**config.mk**
```make
export PLATFORM = ihp-sg13g2
export DESIGN_NAME = tetris_command_queue
export DESIGN_NICKNAME = d
export VERILOG_FILES = /design/src/rtl/tetris_command_queue.sv
export SDC_FILE = /design/constraint.sdc
export NUM_CORES = 1
export LEC_CHECK = 0
export BUFFER_PORTS_ARGS = -buffer_cell sg13g2_buf_2
export CORE_AREA = 20 20 111 114
export CTS_BUF_LIST = sg13g2_buf_4 sg13g2_buf_8
export CTS_CLUSTER_SIZE = 4
export DETAILED_ROUTE_END_ITERATION = 12
export DIE_AREA = 0 0 131 134
export PLACE_DENSITY = 0.76
export SYNTH_ARGS = -nofsm -noshare
export SYNTH_HDL_FRONTEND = slang
export SYNTH_SLANG_ARGS = --single-unit
```
**constraint.sdc**
```tcl
create_clock -name game_clk -period 1.75 [get_ports game_clk]
set_clock_uncertainty 0.15 [all_clocks]
set_input_delay 0.0875 -clock game_clk [delete_from_list [all_inputs] [get_ports game_clk]]
set_output_delay 0.0875 -clock game_clk [all_outputs]
set_load 0.1 [all_outputs]
```
**src/rtl/tetris_command_queue.sv**
```systemverilog
// tetris_command_queue
//   Sits between the SPI receiver and game_executioner in the game_clk domain.
//   Each rising edge of i_byte_strobe (seen while idle) captures i_byte_in and
//   raises o_byte_clear until the SPI side drops its strobe. Captured bytes are
//   decoded into move/piece fields and buffered in a small FIFO. The head entry
//   is presented on registered outputs with a valid/ready handshake.
//
//   State table (capture FSM)
//     state   | meaning
//     ST_IDLE | waiting for a rising edge on i_byte_strobe
//     ST_ACK  | byte taken; o_byte_clear high until i_byte_strobe falls
//
// Ports
//   game_clk           clock
//   reset_n            synchronous active-low reset
//   i_byte_in[7:0]     SPI data byte, stable while i_byte_strobe is high
//   i_byte_strobe      SPI data_valid, already synchronized to game_clk
//   o_byte_clear       clear back to the SPI block
//   o_cmd_valid        head entry available
//   i_cmd_ready        executioner takes the head this cycle
//   o_cmd_move[1:0]    head byte[1:0]
//   o_cmd_move_valid   head byte[5]
//   o_cmd_piece[2:0]   head byte[4:2], piece 7 remapped to 0 (HERO)
//   o_occupancy        number of entries held
//   o_overflow_count   bytes dropped on a full FIFO, saturating
module tetris_command_queue #(
   parameter int          DEPTH      = 4,
   parameter int          DROP_CNT_W = 8,
   parameter logic [7:0]  FLUSH_BYTE = 8'hFF
) (
   input  logic                         game_clk,
   input  logic                         reset_n,
   input  logic [7:0]                   i_byte_in,
   input  logic                         i_byte_strobe,
   output logic                         o_byte_clear,
   output logic                         o_cmd_valid,
   input  logic                         i_cmd_ready,
   output logic [1:0]                   o_cmd_move,
   output logic                         o_cmd_move_valid,
   output logic [2:0]                   o_cmd_piece,
   output logic [$clog2(DEPTH+1)-1:0]   o_occupancy,
   output logic [DROP_CNT_W-1:0]        o_overflow_count
);

   localparam int PTR_W = $clog2(DEPTH);
   localparam int OCC_W = $clog2(DEPTH+1);

   typedef enum logic {ST_IDLE, ST_ACK} state_t;

   state_t                r_state;
   state_t                w_state_next;
   logic                  r_strobe_d;
   logic [5:0]            r_mem [DEPTH];
   logic [PTR_W-1:0]      r_rd_ptr;
   logic [PTR_W-1:0]      r_wr_ptr;
   logic [OCC_W-1:0]      r_occ;
   logic [5:0]            r_head;
   logic [DROP_CNT_W-1:0] r_drop_cnt;

   logic                  w_new_byte;
   logic                  w_flush;
   logic                  w_full;
   logic                  w_pop;
   logic                  w_push;
   logic                  w_drop;
   logic [2:0]            w_piece;
   logic [5:0]            w_push_data;
   logic [PTR_W-1:0]      w_rd_ptr_next;
   logic [OCC_W-1:0]      w_occ_next;
   logic [5:0]            w_head_next;

   // Edges arriving while in ST_ACK are deliberately ignored.
   assign w_new_byte  = (r_state == ST_IDLE) & i_byte_strobe & ~r_strobe_d;
   assign w_flush     = w_new_byte & (i_byte_in == FLUSH_BYTE);
   assign w_full      = (r_occ == OCC_W'(DEPTH));
   // A flush discards any pop requested in the same cycle.
   assign w_pop       = o_cmd_valid & i_cmd_ready & ~w_flush;
   assign w_push      = w_new_byte & ~w_flush & (~w_full | w_pop);
   assign w_drop      = w_new_byte & ~w_flush & w_full & ~w_pop;
   assign w_piece     = (i_byte_in[4:2] == 3'd7) ? 3'd0 : i_byte_in[4:2];
   assign w_push_data = {i_byte_in[5], w_piece, i_byte_in[1:0]};

   always_comb begin
      w_state_next = r_state;
      case (r_state)
         ST_IDLE: if (w_new_byte)     w_state_next = ST_ACK;
         ST_ACK:  if (!i_byte_strobe) w_state_next = ST_IDLE;
         default:                     w_state_next = ST_IDLE;
      endcase
   end

   // The head register is the FWFT output stage. It loads the pushed entry
   // directly when the FIFO would otherwise be empty, otherwise the entry
   // behind the one being popped, and holds its value when nothing changes.
   always_comb begin
      w_rd_ptr_next = w_pop ? r_rd_ptr + PTR_W'(1) : r_rd_ptr;
      w_occ_next    = r_occ + OCC_W'(w_push) - OCC_W'(w_pop);
      w_head_next   = r_head;
      if (w_push && (r_occ == OCC_W'(w_pop)))
         w_head_next = w_push_data;
      else if (w_pop && (r_occ > OCC_W'(1)))
         w_head_next = r_mem[w_rd_ptr_next];
   end

   always_ff @(posedge game_clk) begin
      if (!reset_n) begin
         r_state    <= ST_IDLE;
         r_strobe_d <= 1'b1;   // a strobe held across reset must not look like a new edge
         r_rd_ptr   <= '0;
         r_wr_ptr   <= '0;
         r_occ      <= '0;
         r_head     <= '0;
         r_drop_cnt <= '0;
      end else begin
         r_state    <= w_state_next;
         r_strobe_d <= i_byte_strobe;
         if (w_flush) begin
            r_occ    <= '0;
            r_rd_ptr <= r_wr_ptr;
         end else begin
            r_occ    <= w_occ_next;
            r_rd_ptr <= w_rd_ptr_next;
            r_head   <= w_head_next;
            if (w_push)
               r_wr_ptr <= r_wr_ptr + PTR_W'(1);
         end
         if (w_drop && (r_drop_cnt != '1))
            r_drop_cnt <= r_drop_cnt + DROP_CNT_W'(1);
      end
   end

   // Storage needs no reset; pointers and occupancy define what is valid.
   always_ff @(posedge game_clk) begin
      if (reset_n && w_push)
         r_mem[r_wr_ptr] <= w_push_data;
   end

   assign o_byte_clear     = (r_state == ST_ACK);
   assign o_cmd_valid      = (r_occ != '0);
   assign o_cmd_move       = r_head[1:0];
   assign o_cmd_piece      = r_head[4:2];
   assign o_cmd_move_valid = r_head[5];
   assign o_occupancy      = r_occ;
   assign o_overflow_count = r_drop_cnt;

endmodule
```
# --- Yosys cells after proc, flatten, opt, wreduce, memory -nomap -nowiden ---
# Memory sizes are Yosys's and may differ from the RTL's.
# Cells that the tools add are included.
word_totals:
  reg_bits: 23
  ramBits: 24
  in_bits: 12
  out_inout_bits: 19
  elab_cells: 54
  n_memories: 1
mem_list:
  columns: ["name", "depth", "width", "read_ports", "rd_ports_with_merged_regs", "write_ports", "line", "text"]
  rows:
  - ["r_mem", 4, 6, 1, 0, 1, "53", "logic [5:0] r_mem [DEPTH];"]
op_classes:
  add_sub_neg: 5
  n_lt_le_gt_ge: 1
  eq_ne: 5
  mux: 10
  n_bitwise: 16
  reduce_logical: 9
op_table:
  columns: ["cell", "n"]
  rows:
  - ["6-bit two-way mux", 2]
  - ["1-bit AND", 9]
  - ["8-bit by 1-bit adder with 8-bit output, second input constant", 1]
  - ["8-bit == test, second input constant", 1]
  - ["8-bit != test, second input constant", 1]
  - ["3-bit == test, second input constant", 2]
  - ["1-bit inverter", 6]
  - ["2-bit by 1-bit adder with 2-bit output, second input constant", 2]
  - ["1-bit logical AND", 4]
  - ["1-bit two-way mux", 4]
  - ["2-bit two-way mux", 2]
  - ["2-bit AND reduction", 2]
  - ["3-bit by 1-bit adder with 3-bit output", 1]
  - ["3-bit by 1-bit == test with 1-bit output", 1]
  - ["3-bit by 1-bit greater-than comparator with 1-bit output, second input constant", 1]
  - ["3-bit two-way mux", 1]
  - ["3-bit nonzero test", 1]
  - ["3-bit by 1-bit subtractor with 3-bit output", 1]
  - ["1-bit one-hot mux with 2 select lines", 1]
  - ["2-bit nonzero test", 1]
  - ["2-bit OR reduction", 1]
  - ["1-bit bitwise OR", 1]

# --- Logic depth before layout (Yosys ltp) ---
# Gate-level depths: netlist of the first run.
logic_depth:
  word_depth: 11
  mapped_depth: 8
  mapped_depth_nobuf: 6

# --- Least setup slack after synthesis of the first run ---
# OpenSTA, ideal clock, no wires.
synth_path:
  kind: "reg-to-reg"
  start: "register r_occ[0], in the netlist o_occupancy[0]"
  end: "register r_head[5]"
  setup_time_ns: 0.125
  arrival_time_ns: 1.630
  t_required_ns: 1.475
  slack_ns: -0.155
  path_stages_with_launch: 9
  path_buffers: 2
  period_less_slack_ns: 1.905
  cell_sequence: "dfrbpq_1 > or3_2 > and3_1 > a221oi_1 > buf_4 > buf_16 > mux2_1 > a22oi_1 > o21ai_1"
synth_via:
  elab_chain_len: 8
  word_cells_on_any_way: 17
  cone_classes: "order compare (1); eq/ne (2); mux (3); bitwise (5); reduce/logical (5); memory (1)"
synth_lines:
  columns: ["item", "line", "text"]
  rows:
  - ["from (decl)", "56", "logic [OCC_W-1:0] r_occ;"]
  - ["from (signal assigned)", "121", "r_occ <= w_occ_next;"]
  - ["3-bit nonzero test *", "139", "assign o_cmd_valid = (r_occ != '0);"]
  - ["named net o_cmd_valid", "36", "output logic o_cmd_valid,"]
  - ["1-bit AND * (2 in series)", "77", "assign w_pop = o_cmd_valid & i_cmd_ready & ~w_flush;"]
  - ["branches (longest 5 deep; another with memory read 4 x 6 bit)", null, null]
  - ["to (signal assigned)", "123", "r_head <= w_head_next;"]
  - ["to (decl)", "57", "logic [5:0] r_head;"]
# Mark *: on every way through the listed nets, which the timed path passes. The select of a mux whose other input is x is not followed.
# A chain may end at the register's enable or synchronous reset.

# --- Worst setup path after layout of the first run ---
layout_path:
  start: "input port i_byte_strobe"
  end: "memory r_mem[2][5]"
layout_via:
  elab_chain_len: 10
  word_cells_on_any_way: 11
  cone_classes: "mux (2); bitwise (8); reduce/logical (1)"
layout_lines:
  columns: ["item", "line", "text"]
  rows:
  - ["from (decl)", "34", "input logic i_byte_strobe,"]
  - ["1-bit AND * (2 in series)", "73", "assign w_new_byte = (r_state == ST_IDLE) & i_byte_strobe & ~r_strobe_d;"]
  - ["1-bit AND", "74", "assign w_flush = w_new_byte & (i_byte_in == FLUSH_BYTE);"]
  - ["1-bit inverter (no line)", null, null]
  - ["1-bit AND", "77", null]
  - ["1-bit bitwise OR", "78", "assign w_push = w_new_byte & ~w_flush & (~w_full | w_pop);"]
  - ["1-bit AND *", "78", null]
  - ["1-bit logical AND *", "134", "if (reset_n && w_push)"]
  - ["1-bit two-way mux *", "134", null]
  - ["1-bit two-way mux (not written as such) *", "135", "r_mem[r_wr_ptr] <= w_push_data;"]
  - ["to (decl)", "53", null]
# Every way passes the cells marked *; elsewhere a longest branch is shown, timed or not.

==> summary.txt, run 1 <==
Clocking
  – Post-CTS resize count: 0
  – Worst-Skew Late Latency: 0.23 ns
  – H-tree levels: 3
  – CTS tree: done
  – Clk slew on worst S/H paths: 0.05 ns
  – Root Buffer: buf_4
  – Num CTS Buffers: 9
  – Sink Count: 47
  – CTS Buffer Depth: 2

Floorplan
  – Die Y-Extent: 134 µm
  – Initial Util: 53.26%
  – Die ar.: 17550 µm²
  – Tap Count: 0
  – Core area: 8230 µm²
  – DIE WIDTH: 131 µm
  – I/O Pins: 31
  – Num rows: 24

Detailed routing
  – Detail Route Antenna Nets: 0
  – DRC: 0
  – TritonRoute pass-1 iters: 4
  – Post-Route WL: 7905 µm
  – Post-DR wirelength/cell: 23.46 µm
  – Vias/cell: 5.564
  – Iter 0 DRT Violations: 132
  – Vias: 1875

Placed design
  – GP Congestion: 0.4967
  – IO buf count: 30
  – Hpwl dp: 5961 µm

STA
  – Relative slew slack: 84.56%
  – # setup viols final: 0
  – Worst-Margin Slew: 0.3872 ns
  – Hold slack final: 0.03924 ns
  – Setup_tns: 0 ns
  – Minimum clock period: 1.642 ns
  – Max-fanout violation count: 0
  – RSZ-0062 raised after global routing: false
  – Fin crit share: 93.81%
  – Max-slew violations: 0
  – Achievable frequency: 0.6091 GHz
  – Final hold vios: 0

Critical path
  – Critical path capture point type: register
  – Critical-path maximum fanout: 6
  – Reg2Reg Depth: 8
  – Crit path kind: in -> reg
  – Reg-to-reg endpoint: r_head[1]
  – Critical Path Source: i_byte_strobe
  – CP endpoint: r_mem[2][5]
  – WP data required: 1.71 ns
  – Worst setup SP type: input pin
  – Critical Path AT: 1.60 ns
  – Reg2reg setup slack: 0.14 ns
  – Reg2reg start: o_occupancy[1]

Synth
  – Largest family of logic cells by synthesized area: simple AND/OR/NAND/NOR gates
  – Post-synth top area share: 52.53%
  – Yosys warnings: 1
  – Compound-gate portion of the synthesized area: 7.446%
  – Yosys top cell by area: dfrbpq_1
  – Netlist Area Pre-Place: 4384 µm²
  – Number of synthesized register bits: 47
  – Synth area leaders: dfrbpq_1, mux2_1, mux2_2, nand2_1, nor2_1
  – Simple-gate share of the synthesized area: 16.81%
  – Post-synthesis mux area share: 15.61%
  – Mapped Cells: 231
  – Seq/Total Area, Yosys: 52.53%
  – Mapped Avg Cell Area: 18.98 µm²
  – Fraction of synthesized cell area in xor and xnor cells: 3.311%
  – Unique masters post-synth: 31

GRT
  – Global-route wire length before repair: 12310 µm
  – Vias in the first global route: 1921
  – Grt ovf: 0
  – Initial antenna violation count: 0
  – Pin count of the biggest net entering global routing: 9
  – GRT Overall Usage: 6.348%

Power
  – PwrDens: 411.3 nW/µm²
  – Peak supply drop: 7.157 mV
  – Leak: 210.3 nW

Final layout
  – Final Net Count: 344
  – Area Overhead vs Synth: 21.52%
  – Most frequent cells in the layout: tiehi, dfrbpq_1, mux2_1, buf_2, inv_1
  – Most common cell after layout, fill and taps aside: tiehi
  – # diodes: 0
  – Share of cells above drive strength 1: 18.10%

Min path
  – Hold Crit Class: in -> reg
  – Hold Path Depth: 5

Status
  – Status: complete, no violations

Job
  – Maxcap violations: 0
## registers in the layout, indices dropped and copies added (netlist names)
register / cells
r_mem: 24
o_overflow_count: 8
r_head: 6
o_occupancy: 3
r_rd_ptr: 2
r_wr_ptr: 2
o_byte_clear: 1
r_strobe_d: 1
## cell families (layout without fill, tap and decap cells)
kind of cell	Yosys count	in the layout
xor+xnor	10	10
simple gates	80	80
buf+inv	23	83
mux	37	37
other cells	1	47
compound gates	33	33
flops	47	47
## layout make-up
cell class / count / area [µm²]
inverters: 17 / 92.53
clock buffers: 9 / 130.6
repair buffers: 50 / 524.4
multi-input cells: 160 / 1892
clock inverters: 7 / 38.10
flip-flops and latches: 47 / 2308
tie cells: 47 / 341.1
fillers: 410 / 2903
## worst max-delay path, cell delays in order
cell and delay (ns):
dlygate4sd3_1 0.35, buf_2 0.08, nor2b_2 0.13, and2_1 0.14
and3_1 0.21, nand2_1 0.16, nor3_2 0.15, buf_8 0.12
mux2_2 0.17
## through the flow
stage / std cells / total power, W / cell area (µm²) / setup WS [ns] / util (%)
3_3_place_gp: 314 / 0.001748 / 5024 / 0.1596 / 61.05
4_1_cts: 333 / 0.002201 / 5242 / 0.01703 / 63.69
6_report: 337 / 0.002191 / 5327 / 0.1083 / 64.73
5_1_grt: 337 / 0.002253 / 5327 / 0.01195 / 64.73
3_5_place_dp: 314 / 0.001753 / 5024 / 0.1475 / 61.05
2_1_floorplan: 277 / 0.001702 / 4723 / 0.0005879 / -
## power breakdown
group	internal (W)	switching [W]	total (W)
combinational	0.0000850	0.0000973	0.000182
clock	0.000202	0.000247	0.000449
sequential	0.00153	0.0000249	0.00156
## worst min-delay path by stage
stage | from | to | slack (ns)
floorplan | reset_n | r_strobe_d | 0.01
global placement | i_byte_strobe | o_byte_clear | 0.1
detailed placement | i_byte_strobe | o_byte_clear | 0.10
CTS | i_cmd_ready | o_occupancy[0] | 0.02
global route | i_cmd_ready | o_occupancy[1] | 0.05
finish | i_cmd_ready | o_occupancy[0] | 0.04
## what timing repair did
action	in CTS	in global routing
endpoints found under the hold margin	8	0
setup buffers	0	4
setup endpoints to repair	0	24
hold buffers	3	0
## Yosys cell counts (all sizes together)
master and n:
xor2 5, nor2b 2, nand4 4, or4 1, a21oi 12, nor4 2, inv 17, o21ai 12
nand3 6, nor3 15, and4 2, xnor2 5, nand2b 1, and2 6, and3 4, nand2 18
nor2 17, or3 1, a22oi 6, or2 1, tiehi 1, a221oi 3, mux2 37, dfrbpq 47
buf 6
## routing by layer
layer	vias to the layer above	GRT usage, %	wire length [µm]
Metal4	0	0	157
Metal3	24	9.587	3421
Metal1	1012	-	-
Metal5	-	0	0
Metal2	839	16.84	4326
Note: power is estimated with default switching activity, not from simulation.
==> run 2: changes to the inputs <==
- GPL_TIMING_DRIVEN: default -> 0
==> run 2 against run 1 <==
Compared with the run above: wire length grew 0.56%; final area grew 1.9%; via count grew 3.0%; clock-buffer cell count is the same; die area is the same.
==> summary.txt, run 2 (synthesis gave the netlist of run 1 again) <==
Status
  – Status: complete, no violations (unchanged)

Clocking
  – H-tree levels: 3 (unchanged)
  – Worst-Skew Late Latency: 0.23 ns (about the same)
  – Root Buffer: buf_4 (unchanged)
  – CTS Buffer Depth: 2 (unchanged)
  – Clk slew on worst S/H paths: 0.05 ns (about the same)
  – Num CTS Buffers: 9 (unchanged)
  – CTS tree: done (unchanged)
  – Sink Count: 47 (unchanged)

Power
  – Combinational share of power: 8.6% (was 8.3%)
  – PwrDens: 404.2 nW/µm² (was 411.3 nW/µm²)
  – Reg power frac: 71.0% (was 71.2%)
  – Design Power: 0.002194 W (was 0.002191 W)
  – Sw frac: 16.78% (was 16.85%)
  – Leak: 205.7 nW (was 210.3 nW)
  – Peak supply drop: 2.532 mV (was 7.157 mV)
  – Switching Power: 0.0003681 W (was 0.0003693 W)
  – Clock power frac: 20.4% (was 20.5%)
  – Int Power: 0.001826 W (was 0.001822 W)

Placed design
  – GP Congestion: 0.4991 (was 0.4967)
  – Setup Slack @ Placement: -0.3256 ns (was 0.1475 ns)
  – IO buf count: 30 (unchanged)
  – Hpwl dp: 5645 µm (was 5961 µm)

Floorplan
  – Die ar.: 17550 µm² (unchanged)
  – Core area: 8230 µm² (unchanged)
  – DIE WIDTH: 131 µm (unchanged)
  – Num rows: 24 (unchanged)
  – Initial Util: 53.26% (unchanged)
  – Tap Count: 0 (unchanged)
  – I/O Pins: 31 (unchanged)
  – Die Y-Extent: 134 µm (unchanged)

Critical path
  – Family with the most delay on the worst path: buffers and inverters (was simple AND/OR/NAND/NOR gates)
  – Worst setup SP type: register (was input pin)
  – WP data required: 1.71 ns (about the same)
  – Critical Path Source: o_occupancy[0] (was i_byte_strobe)
  – Critical Path AT: 1.63 ns (was 1.60 ns)
  – Critical path capture point type: register (unchanged)
  – Reg2reg start: o_occupancy[0] (was o_occupancy[1])
  – Critical-path maximum fanout: 8 (was 6)
  – Crit path kind: reg -> reg (was in -> reg)
  – Critical path's largest stage delay: 0.19 ns (was 0.35 ns)
  – CP Buf/Inv Count: 4 (was 3)
  – Critical-path cell list: buf_2 -> or3_2 -> and3_1 -> a221oi_1 -> buf_4 -> buf_16 -> buf_8 -> mux2_1 -> a22oi_1 -> o21ai_1 (was dlygate4sd3_1 -> buf_2 -> nor2b_2 -> and2_1 -> and3_1 -> nand2_1 -> nor3_2 -> buf_8 -> mux2_2)
  – Highest-delay cell along the critical path: dfrbpq_2 (was dlygate4sd3_1)

Detailed routing
  – TritonRoute pass-1 iters: 4 (unchanged)
  – Iter 0 DRT Violations: 131 (was 132)
  – WL Metal4: 250 µm (was 157 µm)
  – Vias: 1932 (was 1875)
  – Post-Route WL: 7949 µm (was 7905 µm)
  – Metal2 WL: 4220 µm (was 4326 µm)
  – Metal3 wire length: 3478 µm (was 3421 µm)
  – Vias/cell: 5.699 (was 5.564)
  – DRC: 0 (unchanged)
  – Detail Route Antenna Nets: 0 (unchanged)
  – Post-DR wirelength/cell: 23.45 µm (was 23.46 µm)

Final layout
  – Final Net Count: 346 (was 344)
  – Fillers: 403 (was 410)
  – Flip-flop count of the largest register, all copies and words added: 24 (unchanged)
  – Multi-input logic area: 1918 µm² (was 1892 µm²)
  – Largest reg by FF count: r_mem (unchanged)
  – Most common cell after layout, fill and taps aside: tiehi (unchanged)
  – Fin util: 65.96% (was 64.73%)
  – Share of cells above drive strength 1: 19.47% (was 18.10%)
  – Area Overhead vs Synth: 23.84% (was 21.52%)
  – Flip-flop and latch area: 2308 µm² (unchanged)
  – Most frequent cells in the layout: tiehi, dfrbpq_1, buf_2 (was tiehi, dfrbpq_1, mux2_1, buf_2, inv_1)
  – # diodes: 0 (unchanged)

STA
  – Achievable frequency: 0.5975 GHz (was 0.6091 GHz)
  – Relative slew slack: 75.57% (was 84.56%)
  – Worst Setup Slack, final: 0.07647 ns (was 0.1083 ns)
  – Minimum clock period: 1.674 ns (was 1.642 ns)
  – Worst-Margin Slew: 0.6125 ns (was 0.3872 ns)
  – Max-slew violations: 0 (unchanged)
  – Final hold vios: 0 (unchanged)
  – # setup viols final: 0 (unchanged)
  – Max-fanout violation count: 0 (unchanged)
  – RSZ-0062 raised after global routing: false (unchanged)
  – Fin crit share: 95.63% (was 93.81%)

GRT
  – Global-route wire length before repair: 12110 µm (was 12310 µm)
  – Initial antenna violation count: 0 (unchanged)
  – Vias in the first global route: 1909 (was 1921)
  – GRT Overall Usage: 6.371% (was 6.348%)
  – Pin count of the biggest net entering global routing: 9 (unchanged)
  – Grt ovf: 0 (unchanged)

Job
  – Maxcap violations: 0 (unchanged)

Min path
  – Min-Delay Startpoint: i_cmd_ready (unchanged)
  – Hold Crit Class: in -> reg (unchanged)
run 2: stage by stage:
step | hold WS (ns) | cells | instance area [µm²] | TNS (ns)
after floorplan | 0.01079 | 277 | 4723 | 0
after global placement | 0.09624 | 307 | 4995 | -0.04213
after detailed placement | 0.09813 | 311 | 5024 | -1.497
after CTS | 0.008430 | 336 | 5323 | 0
after global routing | 0.01611 | 339 | 5429 | 0
final | 0.02949 | 339 | 5429 | 0
run 2: path summary, 6_finish.rpt:
kind                         end  slack (ns)  cells after the start
setup / recovery       r_head[0]        0.08                     10
hold / removal    o_occupancy[0]        0.03                      5
setup reg to reg       r_head[0]        0.08                     10
hold reg to reg     o_byte_clear        0.13                      1
run 2: routing by layer:
metal	track usage [%]	part of all wire, %	vias up
Metal3	9.567	44	47
Metal2	16.97	53	872
Metal1	-	-	1013
Metal5	0	0	-
Metal4	0	3.1	0
run 2: worst reg2reg max path, stage delays in order (launching register included):
cell,delay [ns]
dfrbpq_2,0.19
buf_2,0.10
or3_2,0.18
and3_1,0.09
a221oi_1,0.14
buf_4,0.15
buf_16,0.08
buf_8,0.08
mux2_1,0.17
a22oi_1,0.13
o21ai_1,0.08
run 2: timing repair:
item,4_1_cts,5_1_grt
setup buffers,3,3
endpoints found under the hold margin,20,0
gates cloned,0,0
setup endpoints to repair,5,24
pin swaps,3,1
gates resized for setup,3,4
hold buffers,6,0
run 2: power groups by stage:
stage	Sequential, W	Combinational, W	Clock [W]
2_1_floorplan	0.00159	0.000111	0
3_3_place_gp	0.00158	0.000168	0
3_5_place_dp	0.00158	0.000173	0
4_1_cts	0.00156	0.000185	0.000460
5_1_grt	0.00156	0.000205	0.000491
6_report	0.00156	0.000190	0.000447
run 2: cell type report:
type                            count  area share (%)
Sequential cell                    47           42.51
Multi-Input combinational cell    160           35.33
Timing Repair Buffer               46           9.425
Tie cell                           47           6.283
Clock buffer                        9           2.406
Inverter                           17           1.705
Buffer                              6           1.638
Clock inverter                      7          0.7019
==> run 3: changes to the inputs <==
- CORE_AREA: 20 20 111 114 -> 20 20 126 129
- DIE_AREA: 0 0 131 134 -> 0 0 146 149
- PLACE_DENSITY: 0.76 -> default
==> run 3 against run 2 <==
Compared with the run above: largest cell class unchanged; clock-buffer cell count did not move; die area rose by 24%; final cell count rose by 0.29%; utilization fell by 17 points; combinational power barely moved.
==> summary.txt, run 3 (synthesis gave the netlist of run 1 again) <==
Status
  – Status: complete, no violations (unchanged)

Floorplan
  – Initial Util: 39.22% (was 53.26%)
  – Num rows: 28 (was 24)
  – DIE WIDTH: 146 µm (was 131 µm)
  – Die Y-Extent: 149 µm (was 134 µm)
  – Tap Count: 0 (unchanged)
  – Die ar.: 21750 µm² (was 17550 µm²)
  – Core area: 11180 µm² (was 8230 µm²)
  – I/O Pins: 31 (unchanged)

Power
  – Leak: 384.4 nW (was 205.7 nW)
  – PwrDens: 404.4 nW/µm² (was 404.2 nW/µm²)
  – Peak supply drop: 2.305 mV (was 2.532 mV)
  – Design Power: 0.002197 W (was 0.002194 W)

Final layout
  – Most frequent cells in the layout: tiehi, dfrbpq_1, buf_2 (unchanged)
  – Final Net Count: 347 (was 346)
  – Share of cells above drive strength 1: 19.12% (was 19.47%)
  – Fillers: 658 (was 403)
  – Flip-flop count of the largest register, all copies and words added: 24 (unchanged)
  – Largest reg by FF count: r_mem (unchanged)
  – # diodes: 0 (unchanged)
  – Fin util: 48.62% (was 65.96%)
  – Non-filler cells, final: 340 (was 339)
  – Most common cell after layout, fill and taps aside: tiehi (unchanged)
  – Area Overhead vs Synth: 23.97% (was 23.84%)
  – Fin area: 5434 µm² (was 5429 µm²)

Critical path
  – Worst setup SP type: register (unchanged)
  – Reg2reg setup slack: 0.04 ns (was 0.08 ns)
  – Critical-path cell list: buf_2 -> or3_2 -> and3_1 -> a221oi_1 -> buf_4 -> buf_16 -> buf_8 -> mux2_1 -> a22oi_1 -> o21ai_1 (unchanged)
  – Critical-path maximum fanout: 8 (unchanged)
  – Highest-delay cell along the critical path: dfrbpq_2 (unchanged)
  – Crit path kind: reg -> reg (unchanged)
  – Critical Path AT: 1.67 ns (was 1.63 ns)
  – Critical path capture point type: register (unchanged)
  – WP data required: 1.71 ns (about the same)
  – Critical path's largest stage delay: 0.19 ns (about the same)

STA
  – # setup viols final: 0 (unchanged)
  – Max-slew violations: 0 (unchanged)
  – Hold slack final: 0.03100 ns (was 0.02949 ns)
  – Final hold vios: 0 (unchanged)
  – Worst-Margin Slew: 0.5466 ns (was 0.6125 ns)
  – Relative slew slack: 78.20% (was 75.57%)
  – Max-fanout violation count: 0 (unchanged)
  – Minimum clock period: 1.708 ns (was 1.674 ns)
  – Fin crit share: 97.61% (was 95.63%)
  – Achievable frequency: 0.5854 GHz (was 0.5975 GHz)

Detailed routing
  – TritonRoute pass-1 iters: 4 (unchanged)
  – Vias: 1916 (was 1932)
  – Post-DR wirelength/cell: 23.91 µm (was 23.45 µm)
  – Post-Route WL: 8129 µm (was 7949 µm)
  – Iter 0 DRT Violations: 100 (was 131)
  – Vias/cell: 5.635 (was 5.699)
  – Detail Route Antenna Nets: 0 (unchanged)
  – DRC: 0 (unchanged)

Placed design
  – GP Congestion: 0.5098 (was 0.4991)
  – IO buf count: 30 (unchanged)
  – Placed cells: 311 (unchanged)
  – Post-Place Cell Area: 5024 µm² (unchanged)
  – Hpwl dp: 5852 µm (was 5645 µm)

Clocking
  – Sink Count: 47 (unchanged)
  – CTS tree: done (unchanged)
  – Root Buffer: buf_4 (unchanged)
  – H-tree levels: 3 (unchanged)
  – Num CTS Buffers: 9 (unchanged)
  – CTS Buffer Depth: 2 (unchanged)
  – Clk slew on worst S/H paths: 0.05 ns (about the same)
  – Worst-Skew Late Latency: 0.23 ns (about the same)

GRT
  – Grt ovf: 0 (unchanged)
  – Vias in the first global route: 2001 (was 1909)
  – Global-route wire length before repair: 12770 µm (was 12110 µm)
  – Pin count of the biggest net entering global routing: 9 (unchanged)
  – Initial antenna violation count: 0 (unchanged)
  – GRT Overall Usage: 5.294% (was 6.371%)

Min path
  – Hold Crit Class: in -> reg (unchanged)

Job
  – Maxcap violations: 0 (unchanged)
==> run 3: what timing repair did <==
item | 4_1_cts | 5_1_grt
endpoints found under the setup margin | 18 | 16
pin swaps | 4 | 2
setup buffers | 6 | 1
gates resized for setup | 3 | 4
hold buffers | 6 | 0
hold endpoints to repair | 20 | 0
==> run 3: power by group <==
| group | total [W] | internal (W) | switching (W) |
|---|---|---|---|
| clock | 0.000453 | 0.000202 | 0.000251 |
| sequential | 0.00156 | 0.00153 | 0.0000212 |
| combinational | 0.000189 | 0.0000896 | 0.0000994 |
==> run 3: layout make-up <==
type	count	area, µm²	area share, %
inverter	17	92.53	1.703
sequential	47	2308	42.47
clock buffer	9	130.6	2.404
timing repair buffer	47	517.1	9.516
buffer	6	88.91	1.636
multi-input combinational	160	1918	35.29
tie	47	341.1	6.277
clock inverter	7	38.10	0.7012
==> run 3: worst paths after layout <==
path / start / to / depth (start not counted)
worst max register to register: o_occupancy[0] / r_head[5] / 10
worst min-delay path: i_byte_in[2] / r_mem[3][2] / 4
worst min register to register: r_strobe_d / o_byte_clear / 1
worst max-delay path: o_occupancy[0] / r_head[5] / 10
==> run 3: through the flow <==
stage,setup TNS (ns),worst slack (ns)
2_1_floorplan,0,0.0005879
5_1_grt,-0.01314,-0.01107
4_1_cts,0,0.03905
6_report,0,0.04179
3_5_place_dp,-2.067,-0.3805
3_3_place_gp,-0.1957,-0.04658
==> run 3: per-layer routing <==
layer   global-route usage [%]  wire length, µm  up-vias  share of wire (%)
Metal1                       -                -     1017                  -
Metal5                       0                0        -                  0
Metal4                       0              140        0                1.7
Metal3                   8.383             3644       29                 45
Metal2                   13.48             4344      870                 53
==> run 3: worst max-delay path, delay by kind of cell (launching register included) <==
kind,cells,cell delay (ns)
and+or+nand+nor,2,0.27
muxes,1,0.16
DFF,1,0.19
buffers and inverters,4,0.42
AOI/OAI and AO/OA,3,0.38
